Note: the PDK is modified. The flow below ran on IHP SG13G2 with a modified .lib file, in which the cells' delays, pin capacitances and power were randomly rescaled. The results are therefore not those of the original IHP SG13G2. The other PDK files (.lef, .gds, wire RC) are unchanged.

### src/rtl/arb_mux_nto1_reg.sv
// N-input, W-bit registered selector with valid/ready handshakes.
// Selection is either by an external select port (MODE 0) or round-robin arbitration (MODE 1).
module arb_mux_nto1_reg #(
  parameter  int WIDTH  = 8,
  parameter  int NUM_IN = 4,
  parameter  int MODE   = 0,
  localparam int SEL_W  = $clog2(NUM_IN)
) (
  input  logic                    clock,
  input  logic                    resetn,
  input  logic [NUM_IN*WIDTH-1:0] in_data,
  input  logic [NUM_IN-1:0]       in_valid,
  output logic [NUM_IN-1:0]       in_ready,
  input  logic [SEL_W-1:0]        sel,
  input  logic                    flush,
  output logic [WIDTH-1:0]        out_data,
  output logic [SEL_W-1:0]        out_src,
  output logic                    out_valid,
  input  logic                    out_ready
);

  logic [WIDTH-1:0] r_out_data;
  logic [SEL_W-1:0] r_out_src;
  logic             r_out_valid;
  logic [SEL_W-1:0] r_rr_last;

  logic             w_gnt_vld;
  logic [SEL_W-1:0] w_gnt_idx;
  logic             w_accept;
  logic             w_xfer_in;
  logic [WIDTH-1:0] w_sel_data;

  // An in-flight reset also blocks acceptance so no handshake completes during it.
  assign w_accept  = resetn && !flush && (!r_out_valid || out_ready);
  assign w_xfer_in = w_gnt_vld && w_accept;

  always_comb begin
    w_gnt_vld = 1'b0;
    w_gnt_idx = '0;
    if (MODE == 0) begin
      for (int unsigned i = 0; i < NUM_IN; i++) begin
        if (sel == SEL_W'(i) && in_valid[i]) begin
          w_gnt_vld = 1'b1;
          w_gnt_idx = SEL_W'(i);
        end
      end
    end else begin
      // Wrapped search from rr_last+1: first the channels above rr_last, then from 0 upward.
      for (int unsigned i = 0; i < NUM_IN; i++) begin
        if (!w_gnt_vld && in_valid[i] && SEL_W'(i) > r_rr_last) begin
          w_gnt_vld = 1'b1;
          w_gnt_idx = SEL_W'(i);
        end
      end
      for (int unsigned i = 0; i < NUM_IN; i++) begin
        if (!w_gnt_vld && in_valid[i] && SEL_W'(i) <= r_rr_last) begin
          w_gnt_vld = 1'b1;
          w_gnt_idx = SEL_W'(i);
        end
      end
    end
  end

  always_comb begin
    w_sel_data = '0;
    in_ready   = '0;
    for (int unsigned i = 0; i < NUM_IN; i++) begin
      if (w_gnt_idx == SEL_W'(i)) begin
        w_sel_data  = in_data[i*WIDTH +: WIDTH];
        in_ready[i] = w_xfer_in;
      end
    end
  end

  always_ff @(posedge clock) begin
    if (!resetn) begin
      r_out_data  <= '0;
      r_out_src   <= '0;
      r_out_valid <= 1'b0;
      r_rr_last   <= SEL_W'(NUM_IN - 1);
    end else if (flush) begin
      r_out_valid <= 1'b0;
    end else if (w_xfer_in) begin
      r_out_data  <= w_sel_data;
      r_out_src   <= w_gnt_idx;
      r_out_valid <= 1'b1;
      r_rr_last   <= w_gnt_idx;
    end else if (r_out_valid && out_ready) begin
      r_out_valid <= 1'b0;
    end
  end

  assign out_data  = r_out_data;
  assign out_src   = r_out_src;
  assign out_valid = r_out_valid;

endmodule
### config.mk
export PLATFORM = ihp-sg13g2
export DESIGN_NAME = arb_mux_nto1_reg
export DESIGN_NICKNAME = d
export VERILOG_FILES = /design/src/rtl/arb_mux_nto1_reg.sv
export SDC_FILE = /design/constraint.sdc
export NUM_CORES = 1
export LEC_CHECK = 0
export BUFFER_PORTS_ARGS = -buffer_cell sg13g2_buf_2
export CORE_AREA = 25 25 88 91
export DETAILED_ROUTE_END_ITERATION = 7
export DIE_AREA = 0 0 113 116
export LIB_FILES = /design/modified/sg13g2_stdcell_typ_1p20V_25C.lib
export PLACE_DENSITY = 0.81
export RECOVER_POWER = 50
export SLEW_MARGIN = 40
export SYNTH_ARGS = -nofsm -noshare
export SYNTH_HDL_FRONTEND = slang
export SYNTH_SLANG_ARGS = --single-unit
### constraint.sdc
create_clock -name clock -period 2.4 [get_ports clock]
set_input_delay 0.36 -clock clock [delete_from_list [all_inputs] [get_ports clock]]
set_output_delay 0.36 -clock clock [all_outputs]
set_load 0.05 [all_outputs]
### ihp-sg13g2_excerpts/config.mk
# Some lines of ihp-sg13g2/config.mk
# A value set with ?= is a default, which the design's own settings replace.
export DONT_USE_CELLS += \
sg13g2_lgcp_1 \
sg13g2_sighold \
sg13g2_slgcp_1 \
sg13g2_dfrbp_2
export MIN_ROUTING_LAYER    ?= Metal2
export MAX_ROUTING_LAYER    ?= Metal5
### ihp-sg13g2_excerpts/tech.lef
# Some lines of ihp-sg13g2/lef/sg13g2_tech.lef
LAYER Metal1
  TYPE ROUTING ;
  DIRECTION HORIZONTAL ;
  PITCH 0.42 ;
  WIDTH 0.16 ;
END Metal1
LAYER Metal2
  TYPE ROUTING ;
  DIRECTION VERTICAL ;
  PITCH 0.48 ;
  WIDTH 0.20 ;
END Metal2
LAYER Metal3
  TYPE ROUTING ;
  DIRECTION HORIZONTAL ;
  PITCH 0.42 ;
  WIDTH 0.20 ;
END Metal3
LAYER Metal4
  TYPE ROUTING ;
  DIRECTION VERTICAL ;
  PITCH 0.48 ;
  WIDTH 0.20 ;
END Metal4
LAYER Metal5
  TYPE ROUTING ;
  DIRECTION HORIZONTAL ;
  PITCH 0.42 ;
  WIDTH 0.20 ;
END Metal5
# Some lines of ihp-sg13g2/lef/sg13g2_stdcell.lef
SITE CoreSite
  CLASS CORE ;
  SIZE 0.48 BY 3.78 ;
END CoreSite
### ihp-sg13g2_excerpts/setRC.tcl
# Some lines of ihp-sg13g2/setRC.tcl
# Resistance in kohm and capacitance in pF, per um of wire. Final timing uses extracted values instead.
set_layer_rc -layer Metal2 -resistance 2.53519E-03 -capacitance 1.69121E-04
set_layer_rc -layer Metal3 -resistance 1.54329E-03 -capacitance 1.82832E-04
set_layer_rc -layer Metal4 -resistance 6.31424E-04 -capacitance 1.66454E-04
set_layer_rc -layer Metal5 -resistance 6.84051E-04 -capacitance 8.57431E-05
set_wire_rc -signal -resistance 2.07259E-03 -capacitance 1.73072E-04
set_wire_rc -clock -resistance 2.48603E-03 -capacitance 1.44812E-04
### ihp-sg13g2_excerpts/modified/cells.lib
/* modified .lib (not the original values) */
/* Excerpt of the modified library that the flow read. Cells: for some kinds of gate, the type with
   the most instances after synthesis (run 1). It also covers part of the worst setup path after
   synthesis (run 1). Delay tables are given for some arcs of that path, cut to the rows and columns
   near its slews and loads. Further tables are examples, with their first few index points only.
   Everything else is left out. */
/* /design/modified/sg13g2_stdcell_typ_1p20V_25C.lib (modified) */
library (sg13g2_stdcell_typ_1p20V_25C) {
  delay_model : table_lookup;
  capacitive_load_unit (1,pf);
  leakage_power_unit : "1pW";
  time_unit : "1ns";
  voltage_unit : "1V";
  input_threshold_pct_fall : 50;
  input_threshold_pct_rise : 50;
  nom_voltage : 1.2;
  output_threshold_pct_fall : 50;
  output_threshold_pct_rise : 50;
  slew_lower_threshold_pct_fall : 20;
  slew_lower_threshold_pct_rise : 20;
  slew_upper_threshold_pct_fall : 80;
  slew_upper_threshold_pct_rise : 80;
  power_lut_template (POWER_7x7ds1) {
    variable_1 : input_transition_time;
    variable_2 : total_output_net_capacitance;
  }
  lu_table_template (TIMING_DELAY_7x7ds1) {
    variable_1 : input_net_transition;
    variable_2 : total_output_net_capacitance;
  }
  power_lut_template (passive_POWER_7x1ds1) {
    variable_1 : input_transition_time;
  }
  cell (sg13g2_a221oi_1) {
    area : 14.5152;
    cell_leakage_power : 153.12;
    pin (Y) {
      direction : "output";
      function : "!((A1*A2)+(B1*B2)+C1)";
      max_capacitance : 0.3;
      timing () {
        related_pin : "A1";
        timing_sense : negative_unate;
        timing_type : combinational;
        cell_rise (TIMING_DELAY_7x7ds1) {
          index_1 ("0.0186, 0.0966");
          index_2 ("0.001, 0.0234");
          values ( \
            "0.0758209, 0.218219", \
            "0.0959473, 0.239838" \
          );
        }
      }
    }
    pin (A1) {
      direction : "input";
      capacitance : 0.00305555;
      rise_capacitance : 0.00302949;
      fall_capacitance : 0.00308161;
    }
    pin (A2) {
      direction : "input";
      capacitance : 0.00309254;
      rise_capacitance : 0.00314228;
      fall_capacitance : 0.00304282;
    }
    pin (B1) {
      direction : "input";
      capacitance : 0.00301227;
      rise_capacitance : 0.0030037;
      fall_capacitance : 0.00302084;
    }
    pin (B2) {
      direction : "input";
      capacitance : 0.00311121;
      rise_capacitance : 0.00317781;
      fall_capacitance : 0.00304462;
    }
    pin (C1) {
      direction : "input";
      capacitance : 0.00294158;
      rise_capacitance : 0.00302137;
      fall_capacitance : 0.00286178;
    }
  }
  cell (sg13g2_buf_1) {
    area : 7.2576;
    cell_leakage_power : 153.341;
    pin (X) {
      direction : "output";
      function : "A";
      max_capacitance : 0.3;
      timing () {
        related_pin : "A";
        timing_sense : positive_unate;
        timing_type : combinational;
        cell_fall (TIMING_DELAY_7x7ds1) {
          index_1 ("0.0186, 0.0966");
          index_2 ("0.0234, 0.039");
          values ( \
            "0.133785, 0.17704", \
            "0.176249, 0.219585" \
          );
        }
      }
    }
    pin (A) {
      direction : "input";
      capacitance : 0.00167491;
      rise_capacitance : 0.00169662;
      fall_capacitance : 0.0016532;
    }
  }
  cell (sg13g2_buf_2) {
    area : 9.072;
    pin (X) {
      direction : "output";
      function : "A";
      max_capacitance : 0.6;
      timing () {
        related_pin : "A";
        timing_sense : positive_unate;
        timing_type : combinational;
        cell_fall (TIMING_DELAY_7x7ds1) {
          index_1 ("0.0186, 0.0966, 0.174");
          index_2 ("0.001, 0.0468");
          values ( \
            "0.0756991, 0.151984", \
            "0.120688, 0.198585", \
            "0.150266, 0.230525" \
          );
        }
      }
    }
    pin (A) {
      direction : "input";
      capacitance : 0.00193825;
      rise_capacitance : 0.00197062;
      fall_capacitance : 0.00190588;
    }
  }
  cell (sg13g2_dfrbpq_1) {
    area : 48.9888;
    cell_leakage_power : 898.508;
    pin (Q) {
      direction : "output";
      function : "IQ";
      max_capacitance : 0.3;
      timing () {
        related_pin : "CLK";
        timing_sense : non_unate;
        timing_type : rising_edge;
        cell_rise (TIMING_DELAY_7x7ds1) {
          index_1 ("0.0186, 0.0966");
          index_2 ("0.001, 0.0234, 0.039");
          values ( \
            "0.146933, 0.208263, 0.24898", \
            "0.18225, 0.24412, 0.284946" \
          );
        }
      }
    }
    pin (CLK) {
      direction : "input";
      capacitance : 0.00213265;
      rise_capacitance : 0.0022864;
      fall_capacitance : 0.00195328;
      internal_power () {
        rise_power (passive_POWER_7x1ds1) {
          index_1 ("0.0186, 0.0966");
          values ( \
            "0.0118201, 0.0114067" \
          );
        }
      }
    }
    pin (D) {
      direction : "input";
      capacitance : 0.00109311;
      rise_capacitance : 0.00108534;
      fall_capacitance : 0.00110088;
    }
    pin (RESET_B) {
      direction : "input";
      capacitance : 0.00391673;
      rise_capacitance : 0.00392437;
      fall_capacitance : 0.00391035;
    }
    ff (IQ,IQN) {
      clear : "RESET_B'";
      clocked_on : "CLK";
      next_state : "D";
    }
  }
  cell (sg13g2_inv_1) {
    area : 5.4432;
    cell_leakage_power : 120.966;
    pin (Y) {
      direction : "output";
      function : "!(A)";
      max_capacitance : 0.3;
      timing () {
        related_pin : "A";
        timing_sense : negative_unate;
        timing_type : combinational;
        cell_rise (TIMING_DELAY_7x7ds1) {
          index_1 ("0.0186, 0.0966, 0.174");
          index_2 ("0.001, 0.0234");
          values ( \
            "0.0156292, 0.0645216", \
            "0.0302734, 0.096808", \
            "0.0375891, 0.122383" \
          );
        }
      }
    }
    pin (A) {
      direction : "input";
      capacitance : 0.00217926;
      rise_capacitance : 0.00221859;
      fall_capacitance : 0.00213994;
    }
  }
  cell (sg13g2_mux2_1) {
    area : 18.144;
    cell_leakage_power : 330.094;
    pin (X) {
      direction : "output";
      function : "(!S*A0)+(S*A1)";
      max_capacitance : 0.3;
      timing () {
        related_pin : "A0";
        timing_sense : positive_unate;
        timing_type : combinational;
        cell_rise (TIMING_DELAY_7x7ds1) {
          index_1 ("0.0186, 0.0966");
          index_2 ("0.001, 0.0234");
          values ( \
            "0.0777625, 0.147273", \
            "0.112718, 0.182556" \
          );
        }
      }
    }
    pin (A0) {
      direction : "input";
      capacitance : 0.00233566;
      rise_capacitance : 0.00237133;
      fall_capacitance : 0.00229999;
    }
    pin (A1) {
      direction : "input";
      capacitance : 0.00242307;
      rise_capacitance : 0.0024586;
      fall_capacitance : 0.00238755;
    }
    pin (S) {
      direction : "input";
      capacitance : 0.00424226;
      rise_capacitance : 0.00428114;
      fall_capacitance : 0.00420339;
    }
  }
  cell (sg13g2_nand3_1) {
    area : 9.072;
    cell_leakage_power : 78.4663;
    pin (Y) {
      direction : "output";
      function : "!(A*B*C)";
      max_capacitance : 0.3;
      timing () {
        related_pin : "A";
        timing_sense : negative_unate;
        timing_type : combinational;
        cell_rise (TIMING_DELAY_7x7ds1) {
          index_1 ("0.0186, 0.0966");
          index_2 ("0.001, 0.0234, 0.039");
          values ( \
            "0.019214, 0.0670404, 0.0994695", \
            "0.0369707, 0.099276, 0.132748" \
          );
        }
      }
      internal_power () {
        related_pin : "C";
        rise_power (POWER_7x7ds1) {
          index_1 ("0.0186, 0.0966");
          index_2 ("0.001, 0.0234, 0.039");
          values ( \
            "0.00251464, 0.00252738, 0.00248503", \
            "0.00228763, 0.0024133, 0.0024071" \
          );
        }
      }
    }
    pin (A) {
      direction : "input";
      capacitance : 0.00227502;
      rise_capacitance : 0.00230343;
      fall_capacitance : 0.0022466;
    }
    pin (B) {
      direction : "input";
      capacitance : 0.0023775;
      rise_capacitance : 0.00246078;
      fall_capacitance : 0.00229422;
    }
    pin (C) {
      direction : "input";
      capacitance : 0.00235354;
      rise_capacitance : 0.0024492;
      fall_capacitance : 0.00225789;
    }
  }
  cell (sg13g2_nor3_1) {
    area : 9.072;
    cell_leakage_power : 135.019;
    pin (Y) {
      direction : "output";
      function : "!(A+B+C)";
      max_capacitance : 0.3;
      timing () {
        related_pin : "A";
        timing_sense : negative_unate;
        timing_type : combinational;
        cell_rise (TIMING_DELAY_7x7ds1) {
          index_1 ("0.0966, 0.174");
          index_2 ("0.0234, 0.039, 0.0648, 0.108");
          values ( \
            "0.36964, 0.536741, 0.812677, 1.27374", \
            "0.396113, 0.563475, 0.839506, 1.30068" \
          );
        }
      }
    }
    pin (A) {
      direction : "input";
      capacitance : 0.00273999;
      rise_capacitance : 0.00270282;
      fall_capacitance : 0.00277716;
    }
    pin (B) {
      direction : "input";
      capacitance : 0.00275026;
      rise_capacitance : 0.00274151;
      fall_capacitance : 0.00275901;
    }
    pin (C) {
      direction : "input";
      capacitance : 0.00263787;
      rise_capacitance : 0.00270832;
      fall_capacitance : 0.00256742;
    }
  }
  cell (sg13g2_o21ai_1) {
    area : 9.072;
    cell_leakage_power : 153.234;
    pin (Y) {
      direction : "output";
      function : "!((A1+A2)*B1)";
      max_capacitance : 0.3;
      timing () {
        related_pin : "A1";
        timing_sense : negative_unate;
        timing_type : combinational;
        cell_rise (TIMING_DELAY_7x7ds1) {
          index_1 ("0.0186, 0.0966");
          index_2 ("0.001, 0.0234, 0.039");
          values ( \
            "0.0648363, 0.216918, 0.321054", \
            "0.0924879, 0.248351, 0.352762" \
          );
        }
      }
      internal_power () {
        related_pin : "B1";
        rise_power (POWER_7x7ds1) {
          index_1 ("0.0186, 0.0966");
          index_2 ("0.001, 0.0234, 0.039");
          values ( \
            "0.00269278, 0.00350936, 0.00349724", \
            "0.00244892, 0.00313407, 0.00319603" \
          );
        }
      }
    }
    pin (A1) {
      direction : "input";
      capacitance : 0.00377614;
      rise_capacitance : 0.00387988;
      fall_capacitance : 0.00367239;
    }
    pin (A2) {
      direction : "input";
      capacitance : 0.00374147;
      rise_capacitance : 0.00395084;
      fall_capacitance : 0.0035321;
    }
    pin (B1) {
      direction : "input";
      capacitance : 0.00359479;
      rise_capacitance : 0.00369557;
      fall_capacitance : 0.003494;
    }
  }
  cell (sg13g2_tiehi) {
    area : 7.2576;
    cell_leakage_power : 89.4218;
    pin (L_HI) {
      direction : "output";
      function : "1";
    }
  }
}
The following results are with the modified .lib, not the original.
# Word-level counts from Yosys, hierarchy flattened
# Cells that the tools add are included.
dict set report totals {
  register_bits 11
  out_inout_bits 15
}
dict set report classes {
  eq_ne 6
  mux 17
  n_bitwise 2
  reduce_logical 16
}
# op count
set op_table {}
lappend op_table {{$mux W8} 4}
lappend op_table {{$mux W1} 11}
lappend op_table {{$eq A2 B2 Y1 const B} 4}
lappend op_table {{$logic_and A1 B1 Y1} 8}
lappend op_table {{$eq A2 B1 Y1 const B} 2}
lappend op_table {{$logic_not A2 Y1} 2}
lappend op_table {{$mux W2} 2}
lappend op_table {{$logic_not A1 Y1} 2}
lappend op_table {{$not A1 Y1} 2}
lappend op_table {{$reduce_and A2 Y1} 1}
lappend op_table {{$reduce_bool A2 Y1} 1}
lappend op_table {{$reduce_or A2 Y1} 1}
lappend op_table {{$logic_or A1 B1 Y1} 1}

# Longest topological paths before layout
# Gate-level depths: netlist (run 1).
dict set report depth {
  ltp_word 10
  mapped_depth 6
  mapped_depth_nobuf 4
}

# Least setup slack after synthesis (run 1)
# Ideal clock, no wire load.
dict set report synth_timing {
  kind {input -> output}
  start {input port sel[1]}
  end {output port in_ready[0]}
  arrival_ns 1.292
  required_time_ns 2.040
  slack_ns 0.748
  path_stages 3
  n_path_buf 2
  path_cell_list {buf_2 buf_1 nor3_1}
}
dict set report synth_via {
  elab_chain_len 8
  elab_cells_between_ends 18
}
# element line
set synth_lines {}
lappend synth_lines {{start, declared} 14} ;# input logic [SEL_W-1:0] sel,
lappend synth_lines {{$logic_not A2 Y1} 42} ;# if (sel == SEL_W'(i) && in_valid[i]) begin
lappend synth_lines {{$logic_and A1 B1 Y1} 42}
lappend synth_lines {{$mux W1 (4 in series)} 42}
lappend synth_lines {{$logic_and A1 B1 Y1} 35} ;# assign w_xfer_in = w_gnt_vld && w_accept;
lappend synth_lines {{$mux W1 (*)} 68} ;# if (w_gnt_idx == SEL_W'(i)) begin
lappend synth_lines {{end, declared} 13} ;# output logic [NUM_IN-1:0] in_ready,
# Mark *: on every way between the ends. The rest lies on a longest branch, timed or not.

# Worst setup path after layout (run 1)
dict set report layout_timing {
  start {input port resetn}
  end {output port in_ready[1]}
}
dict set report layout_via {
  elab_chain_len 4
}
# element line
set layout_lines {}
lappend layout_lines {{start, declared} 10} ;# input logic resetn,
lappend layout_lines {{$logic_and A1 B1 Y1 (2 in series)} 34} ;# assign w_accept = resetn && !flush && (!r_out_valid || out_ready);
lappend layout_lines {{$logic_and A1 B1 Y1} 35}
lappend layout_lines {{$mux W1} 68}
# Every way passes these cells.

# Use of the excerpt's cells after synthesis (run 1)
# lib_cell count area_um2
set synth_cells_by_type {}
lappend synth_cells_by_type {o21ai_1 20 181.4}
lappend synth_cells_by_type {nand3_1 19 172.4}
lappend synth_cells_by_type {dfrbpq_1 11 538.9}
lappend synth_cells_by_type {nor3_1 11 99.8}
lappend synth_cells_by_type {inv_1 11 59.9}
lappend synth_cells_by_type {a221oi_1 8 116.1}
lappend synth_cells_by_type {buf_1 7 50.8}
lappend synth_cells_by_type {mux2_1 2 36.3}
lappend synth_cells_by_type {buf_2 1 9.1}
lappend synth_cells_by_type {tiehi 1 7.3}
lappend synth_cells_by_type {{types not in the excerpt (9)} 24 266.7}
lappend synth_cells_by_type {{all cells} 115 1538.6}

# Cell delays on the worst setup path before layout (run 1)
# Ideal clock, no wire load.
dict set report synth_path_start {
  kind {input -> output}
  input_arrival_ns 0.3600
}
# lib_cell arc edge_in_out in_slew_ns load_cap_pF arc_delay_ns out_arrival_ns
set synth_arcs {}
lappend synth_arcs {buf_2 {A to X} {fall to fall} 0.0000 0.0165 0.0906 0.4506}
lappend synth_arcs {buf_1 {A to X} {fall to fall} 0.0466 0.0325 0.1742 0.6248}
lappend synth_arcs {nor3_1 {A to Y} {fall to rise} 0.1327 0.0500 0.6669 1.2917}
dict set report synth_path_end {
  arrival_ns 1.2917
  required_time_ns 2.0400
  slack_ns 0.7483
}

The following results are with the modified .lib, not the original.
==> results.cfg, run 1 <==
[outcome]
status = completed

[global_route]
grt.total_usage = 0.0470
antenna_found_initial = 0
grt_pass1_wl_um = 6670
grt-ovfl-total = 0
grt_pass1_vias = 1034
grt_max_degree = 9

[critical_path]
ff2ff_path_depth = 5
timing.rr.end = out_data[7]$_SDFFE_PN0P_
regToRegStartpoint = out_valid$_SDFFE_PP0P_
crit_chain = buf_2 -> nor2b_1 -> nand2_1 -> nor3_1 -> buf_2
startpoint_type = primary input
arrival_ns = 1.12
worst_setup_path_end_kind = primary output
setup.worst_path.class = primary input to primary output
cp_common_cell = buf_2
path_buf_inv = 2
cp.required_ns = 2.04
critPathMaxFanout = 5
max_stage_delay_ns = 0.22
r2r_setup_slack_ns = 1.47
slowest_stage = buf_2
crit_family = simple AND/OR/NAND/NOR gates

[place]
placed_cell_area_mm2 = 0.00209
dp_cells = 182
dp_hpwl_um = 3930
place_congestion = 0.571
io_buffers = 56

[route]
detail-route-antenna-nets = 0
routedWlPerCell_um = 23.2
drc = 0
drtPass1Iterations = 4
drt_iter0_markers = 60
vias = 1002
detail_route.vias_per_cell = 5.39
wirelength_um = 4310

[logic_synthesis]
synthTopCellsByCount = o21ai_1 (20), nand3_1 (19)
syn_area_per_cell_um2 = 13.4
yosysSeqAreaShare = 0.350
syn_area_mm2 = 0.00154
synthFlopType = dfrbpq_1
ys_warn_count = 1
netlist_instances = 115
synth.most_common_cell = o21ai_1
synth_area_leaders = dfrbpq_1 (35%), o21ai_1 (12%), nand3_1 (11%)
yosys.cell_types.count = 19
synth_top_area_share = 0.350
synth-seq-cells = 11
synth_top_area_cell = dfrbpq_1

[worst_hold_path]
worstHoldStart = out_src[1]$_SDFFE_PN0P_
hold_end = out_src[1]$_SDFFE_PN0P_
holdPathStages = 2
hold_class = flip-flop to flip-flop

[timing]
tightest_slew_ns = 0.356
fin_crit_ns = 1.48
post-route-period-util = 0.617
rsz0062_at_grt = false
finalMaxSlewViolations = 0
finalHoldViolations = 0
fin_skew_ns = 0.00129
fin_tns_setup_ns = 0
timing.slew.headroom = 0.858
drv_fanout = 0
max_freq_mhz = 676
setup_viol_count_final = 0

[floorplanning]
rows = 17
tap_cells = 0
die_x_um = 113
die_h_um = 116
start_util = 0.384
ios = 57
core_mm2 = 0.00401
die_area_mm2 = 0.0131

[clock_network]
clk_path_buf_depth = 2
cts_tree = done
htreeDepth = 1
cts_buffers = 3
cts.sinks = 11
root_buffer = buf_2
cts_setup_buffers = 0
cts.repair.resized = 0
clk_latency_ns = 0.19
clkTransAtPathRegs_ns = 0.06
hold_buffers = 0

[final_layout]
drive_gt1_frac = 0.258
antenna_cells = 0
syn2layout_area_growth_pct = 36.3
nNetsFinal = 229
stdcell_area_mm2 = 0.00210
stdcell_count = 186

[power_and_ir_drop]
irDropWorstVdd_v = 0.000711
p_leak_nw = 191
powerDensity_mw_per_mm2 = 229

[job]
drv_cap = 0
cells by family (layout without fill, tap and decap cells):
family	after synthesis	count (layout)	share of synthesized area
other cells	1	11	0.00472
mux	3	3	0.0483
simple gates	47	47	0.263
buf+inv	22	83	0.118
compound gates	31	31	0.216
flops	11	11	0.350
area by class of cell:
cell class                 count  area (um^2)
tie                           11         79.8
timing repair buffer          68          575
sequential                    11          539
inverter                      11         59.9
fill                         256         1910
multi-input combinational     81          811
clock buffer                   3         27.2
clock inverter                 1         5.44
sequential cells by signal, indices dropped and copies added (netlist names):
name and count:
out_data 8, out_src 2, out_valid 1
through the flow:
step	setup WS [ns]	utilization	hold slack [ns]	power, mW
after floorplan	0.748	-	0.357	0.363
after global placement	0.919	0.520	0.240	0.413
after detailed placement	0.862	0.520	0.243	0.416
after CTS	0.918	0.529	0.260	0.486
after global routing	0.842	0.523	0.279	0.505
final	0.920	0.523	0.254	0.480
cell usage in the layout (no fill, tap or decap), types with 2 or more instances in the layout:
cell	count
buf_2	48
inv_1	12
nand2_1	11
nor2b_1	2
o21ai_1	20
nor3_1	11
a21o_1	2
nand3_1	19
tiehi	11
dfrbpq_1	11
buf_1	23
a221oi_1	8
mux2_1	2
nand2b_1	3
worst max-delay path by stage:
stage / from / end / slack (ns) / cells past startpoint
final: resetn / in_ready[1] / 0.92 / 5
after global routing: resetn / in_ready[2] / 0.84 / 5
after CTS: resetn / in_ready[2] / 0.92 / 5
after detailed placement: sel[1] / out_data[7]$_SDFFE_PN0P_ / 0.86 / 7
after global placement: sel[1] / out_data[6]$_SDFFE_PN0P_ / 0.92 / 7
after floorplan: sel[1] / in_ready[0] / 0.75 / 3
worst min-delay path, stage by stage, from the launching register on:
cell,delay [ns]
dfrbpq_1,0.18
inv_1,0.02
a21oi_1,0.03
routing by layer:
| layer | vias up | part of all wire | global-route usage | wire length (um) |
|---|---|---|---|---|
| Metal1 | 548 | - | - | - |
| Metal3 | 14 | 0.50 | 0.0798 | 2170 |
| Metal2 | 440 | 0.49 | 0.111 | 2100 |
| Metal4 | 0 | 0.0093 | 0 | 40 |
| Metal5 | - | 0 | 0 | 0 |
report_power, final:
| group | internal, mW | switching (mW) |
|---|---|---|
| combinational | 0.0662 | 0.0589 |
| sequential | 0.279 | 0.00273 |
| clock | 0.0454 | 0.0280 |
No activity file was read; power rests on OpenSTA's default activity.
==> inputs of run 2 (changes only) <==
- PLACE_DENSITY: 0.81 -> 0.83
- clock period: 2.4 -> 1.2 ns (I/O delays scaled with it)
The following results are with the modified .lib, not the original.
==> run 2 against run 1 <==
Net effect:
- via count is 0.20% higher
- global-route usage is 0.25 points higher
- cell count is 1.6% higher
- sequential share of layout area is 0.50 points lower
- clock power is 100% higher
- non-clock buffer count is 3 higher
- utilization is 1.0 points higher
- critical endpoint unchanged
- highest routed layer unchanged
==> results.cfg, run 2 (same netlist as run 1, synthesis figures left out) <==
[critical_path]
crit_chain = buf_2 -> nor2b_2 -> nand2_2 -> nor3_1 -> buf_4
arrival_ns = 0.88
timing.rr.end = out_data[2]$_SDFFE_PN0P_
critPathMaxFanout = 5
max_stage_delay_ns = 0.21
regToRegStartpoint = out_valid$_SDFFE_PP0P_
cp.required_ns = 1.02
crit_path_end = in_ready[1]
r2r_setup_slack_ns = 0.42
slowest_stage = buf_4
worst_setup_path_end_kind = primary output
setup.worst_path.class = primary input to primary output
cp-startpoint = resetn
ff2ff_path_depth = 4
startpoint_type = primary input

[clock_network]
root_buffer = buf_2
htreeDepth = 1
cts.sinks = 11
cts_tree = done
hold_buffers = 0
clkTransAtPathRegs_ns = 0.06
clk_latency_ns = 0.19
clk_path_buf_depth = 2
cts_buffers = 3

[global_route]
grt_pass1_wl_um = 7060
grt.total_usage = 0.0495
grt-ovfl-total = 0
grt_max_degree = 9
antenna_found_initial = 0
grt_pass1_vias = 1062

[power_and_ir_drop]
power_uw = 966
p_leak_nw = 190
irDropWorstVdd_v = 0.00529
powerDensity_mw_per_mm2 = 451

[timing]
max_freq_mhz = 943
post-route-period-util = 0.883
setup_viol_count_final = 0
fin_tns_setup_ns = 0
timing.slew.headroom = 0.861
tightest_slew_ns = 0.347
layout_setup_ws_ns = 0.140
rsz0062_at_grt = false
fin_skew_ns = 0.00116
finalMaxSlewViolations = 0
fin_crit_ns = 1.06
finalHoldViolations = 0
drv_fanout = 0

[final_layout]
mostFrequentLayoutCell = buf_2
nNetsFinal = 232
largest_register_ffs = 8
antenna_cells = 0
final_cell_mix = buf_2 (47), buf_1 (26), o21ai_1 (20)
drive_gt1_frac = 0.270
utilization = 0.533
syn2layout_area_growth_pct = 39.0

[route]
wirelength_um = 4470
vias = 1004
detail_route.vias_per_cell = 5.31
drc = 0
detail-route-antenna-nets = 0
drtPass1Iterations = 4
routedWlPerCell_um = 23.7
drt_iter0_markers = 64

[floorplanning]
ios = 57
die_h_um = 116
die_x_um = 113
core_mm2 = 0.00401
start_util = 0.384
rows = 17
die_area_mm2 = 0.0131
tap_cells = 0

[place]
place_congestion = 0.579
dp_worst_setup_slack_ns = 0.0386
dp_hpwl_um = 4040
io_buffers = 56

[outcome]
status = completed

[job]
drv_cap = 0

[worst_hold_path]
hold_class = primary input to flip-flop
==> run 2: what timing repair did <==
action / in CTS / in global routing
setup buffers: 0 / 0
setup endpoints to repair: 0 / 2
gates resized for setup: 0 / 3
==> run 2: area by class of cell <==
type	instances	area [um^2]
multi-input combinational	81	826
clock buffer	3	27.2
timing repair buffer	71	602
sequential	11	539
clock inverter	1	5.44
fill	241	1870
tie	11	79.8
inverter	11	59.9
==> run 2: critical path: cells and delay by family <==
kind | cells | cell delay, ns
simple gates | 3 | 0.40
buf+inv | 2 | 0.30
==> run 2: worst min-delay path by stage <==
stage	start	to	slack, ns	cells after the start
6_report	resetn	out_src[1]$_SDFFE_PN0P_	0.17	3
4_1_cts	resetn	out_src[1]$_SDFFE_PN0P_	0.16	3
5_1_grt	resetn	out_src[1]$_SDFFE_PN0P_	0.15	3
3_3_place_gp	out_src[1]$_SDFFE_PN0P_	out_src[1]$_SDFFE_PN0P_	0.24	2
3_5_place_dp	out_src[1]$_SDFFE_PN0P_	out_src[1]$_SDFFE_PN0P_	0.25	2
2_1_floorplan	flush	out_valid$_SDFFE_PP0P_	0.30	3
==> run 2: where the power goes <==
part / switching [mW] / internal, mW
registers: 0.00557 / 0.557
clock network: 0.0559 / 0.0908
logic: 0.119 / 0.137
total: 0.181 / 0.784
==> run 2: metal layers <==
metal | routed length [um] | GRT usage
Metal5 | 0 | 0
Metal4 | 60 | 0
Metal3 | 2230 | 0.0848
Metal2 | 2190 | 0.116
==> run 2: metrics by stage <==
stage	std cells	hold WS, ns	cell area, um^2
after detailed placement	185	0.249	2110
after floorplan	125	0.302	1620
after global placement	185	0.238	2110
final	189	0.171	2140
after CTS	189	0.160	2150
after global routing	189	0.147	2140
==> inputs of run 3 (changes only) <==
- RECOVER_POWER: 50 -> 25
The following results are with the modified .lib, not the original.
==> run 3 against run 2 <==
Net effect:
- global-route usage stayed put
- critical path depth stayed put
- register-to-register slack hardly changed
- clock-buffer cell count stayed put
- maximum frequency is 0.19% higher
- combinational power is 2% higher
- hold slack worse by 0.0025 ns
- via count is 0.80% lower
- critical path type unchanged
==> results.cfg, run 3 (same netlist as run 1, synthesis figures left out) <==
[outcome]
status = completed

[final_layout]
multi_input_area_um2 = 826
syn2layout_area_growth_pct = 39.7
antenna_cells = 0
final_cell_mix = buf_2 (53), o21ai_1 (20), buf_1 (20)
stdcell_count = 189
mostFrequentLayoutCell = buf_2
final-seq-area_um2 = 539
nNetsFinal = 232
drive_gt1_frac = 0.302
largest_register_ffs = 8
fill_cells = 238

[route]
wl_metal4_um = 60
drt_iter0_markers = 53
wirelength_um = 4480
wl_metal2_um = 2190
drc = 0
detail_route.vias_per_cell = 5.27
routedWlPerCell_um = 23.7
dr_wl_metal3_um = 2230
vias = 996
drtPass1Iterations = 4
detail-route-antenna-nets = 0

[place]
io_buffers = 56
dp_hpwl_um = 4040
place_congestion = 0.579
dp_cells = 185

[floorplanning]
rows = 17
die_x_um = 113
ios = 57
tap_cells = 0
die_area_mm2 = 0.0131
die_h_um = 116
core_mm2 = 0.00401
start_util = 0.384

[global_route]
grt_max_degree = 9
grt_pass1_vias = 1062
grt-ovfl-total = 0
grt.total_usage = 0.0495
antenna_found_initial = 0
grt_pass1_wl_um = 7060

[clock_network]
cts.sinks = 11
htreeDepth = 1
cts_buffers = 3
cts_tree = done
clk_path_buf_depth = 2
cts.repair.resized = 0
root_buffer = buf_2
clk_latency_ns = 0.19
clkTransAtPathRegs_ns = 0.06
hold_buffers = 0
cts_setup_buffers = 0

[timing]
rsz0062_at_grt = false
finalHoldViolations = 0
post-route-period-util = 0.882
fin_crit_ns = 1.06
max_freq_mhz = 945
fin_skew_ns = 0.000693
tightest_slew_ns = 0.347
drv_fanout = 0
holdWs_ns = 0.168
timing.slew.headroom = 0.861
finalMaxSlewViolations = 0
setup_viol_count_final = 0

[critical_path]
crit_chain = buf_2 -> nor2b_2 -> nand2_2 -> nor3_1 -> buf_4
setup.worst_path.class = primary input to primary output
max_stage_delay_ns = 0.21
startpoint_type = primary input
cp.required_ns = 1.02
crit_cells = 5
path_buf_inv = 2
arrival_ns = 0.88
worst_setup_path_end_kind = primary output
crit_family = simple AND/OR/NAND/NOR gates
ff2ff_path_depth = 4
critPathMaxFanout = 5
slowest_stage = buf_4

[power_and_ir_drop]
powerDensity_mw_per_mm2 = 452
irDropWorstVdd_v = 0.00382
p_leak_nw = 190

[worst_hold_path]
hold_class = primary input to flip-flop
holdPathStages = 3

[job]
drv_cap = 0
[run 3: cell count changes in the layout (fill, tap and decap cells not counted)]
cell | before | now
buf_2 | 47 | 53
buf_1 | 26 | 20
[run 3: report_power, final]
| part | switching, mW | total (mW) | internal [mW] |
|---|---|---|---|
| logic | 0.120 | 0.261 | 0.141 |
| registers | 0.00578 | 0.563 | 0.557 |
| clock network | 0.0563 | 0.147 | 0.0908 |
[run 3: final cells by class]
cell class                 count  area share
clock inverter                 1     0.00253
sequential                    11       0.251
tie                           11      0.0371
inverter                      11      0.0278
timing repair buffer          71       0.285
clock buffer                   3      0.0127
multi-input combinational     81       0.384
[run 3: worst reg2reg max path, stage delays in order, from the launching register on]
cell,delay (ns)
dfrbpq_1,0.18
nand2b_1,0.04
nand3_1,0.15
buf_1,0.20
o21ai_1,0.10
[run 3: final timing paths]
check / startpoint / endpoint / slack [ns]
worst min-delay path: resetn / out_src[1]$_SDFFE_PN0P_ / 0.17
worst max register to register: out_valid$_SDFFE_PP0P_ / out_data[2]$_SDFFE_PN0P_ / 0.41
worst min register to register: out_data[4]$_SDFFE_PN0P_ / out_data[4]$_SDFFE_PN0P_ / 0.26
worst max-delay path: resetn / in_ready[1] / 0.14
[run 3: metal layers]
metal | track usage | part of all wire
Metal2 | 0.116 | 0.49
Metal5 | 0 | 0
Metal3 | 0.0848 | 0.50
Metal4 | 0 | 0.013
[run 3: metrics by stage]
stage / power, mW / worst slack (ns) / setup TNS, ns / instance area [um^2] / util
floorplan: 0.727 / -0.0917 / -0.183 / 1620 / -
global placement: 0.829 / 0.123 / 0 / 2110 / 0.527
detailed placement: 0.836 / 0.0386 / 0 / 2110 / 0.527
CTS: 0.977 / 0.0350 / 0 / 2150 / 0.535
global route: 1.02 / 0.0531 / 0 / 2150 / 0.536
finish: 0.971 / 0.142 / 0 / 2150 / 0.536
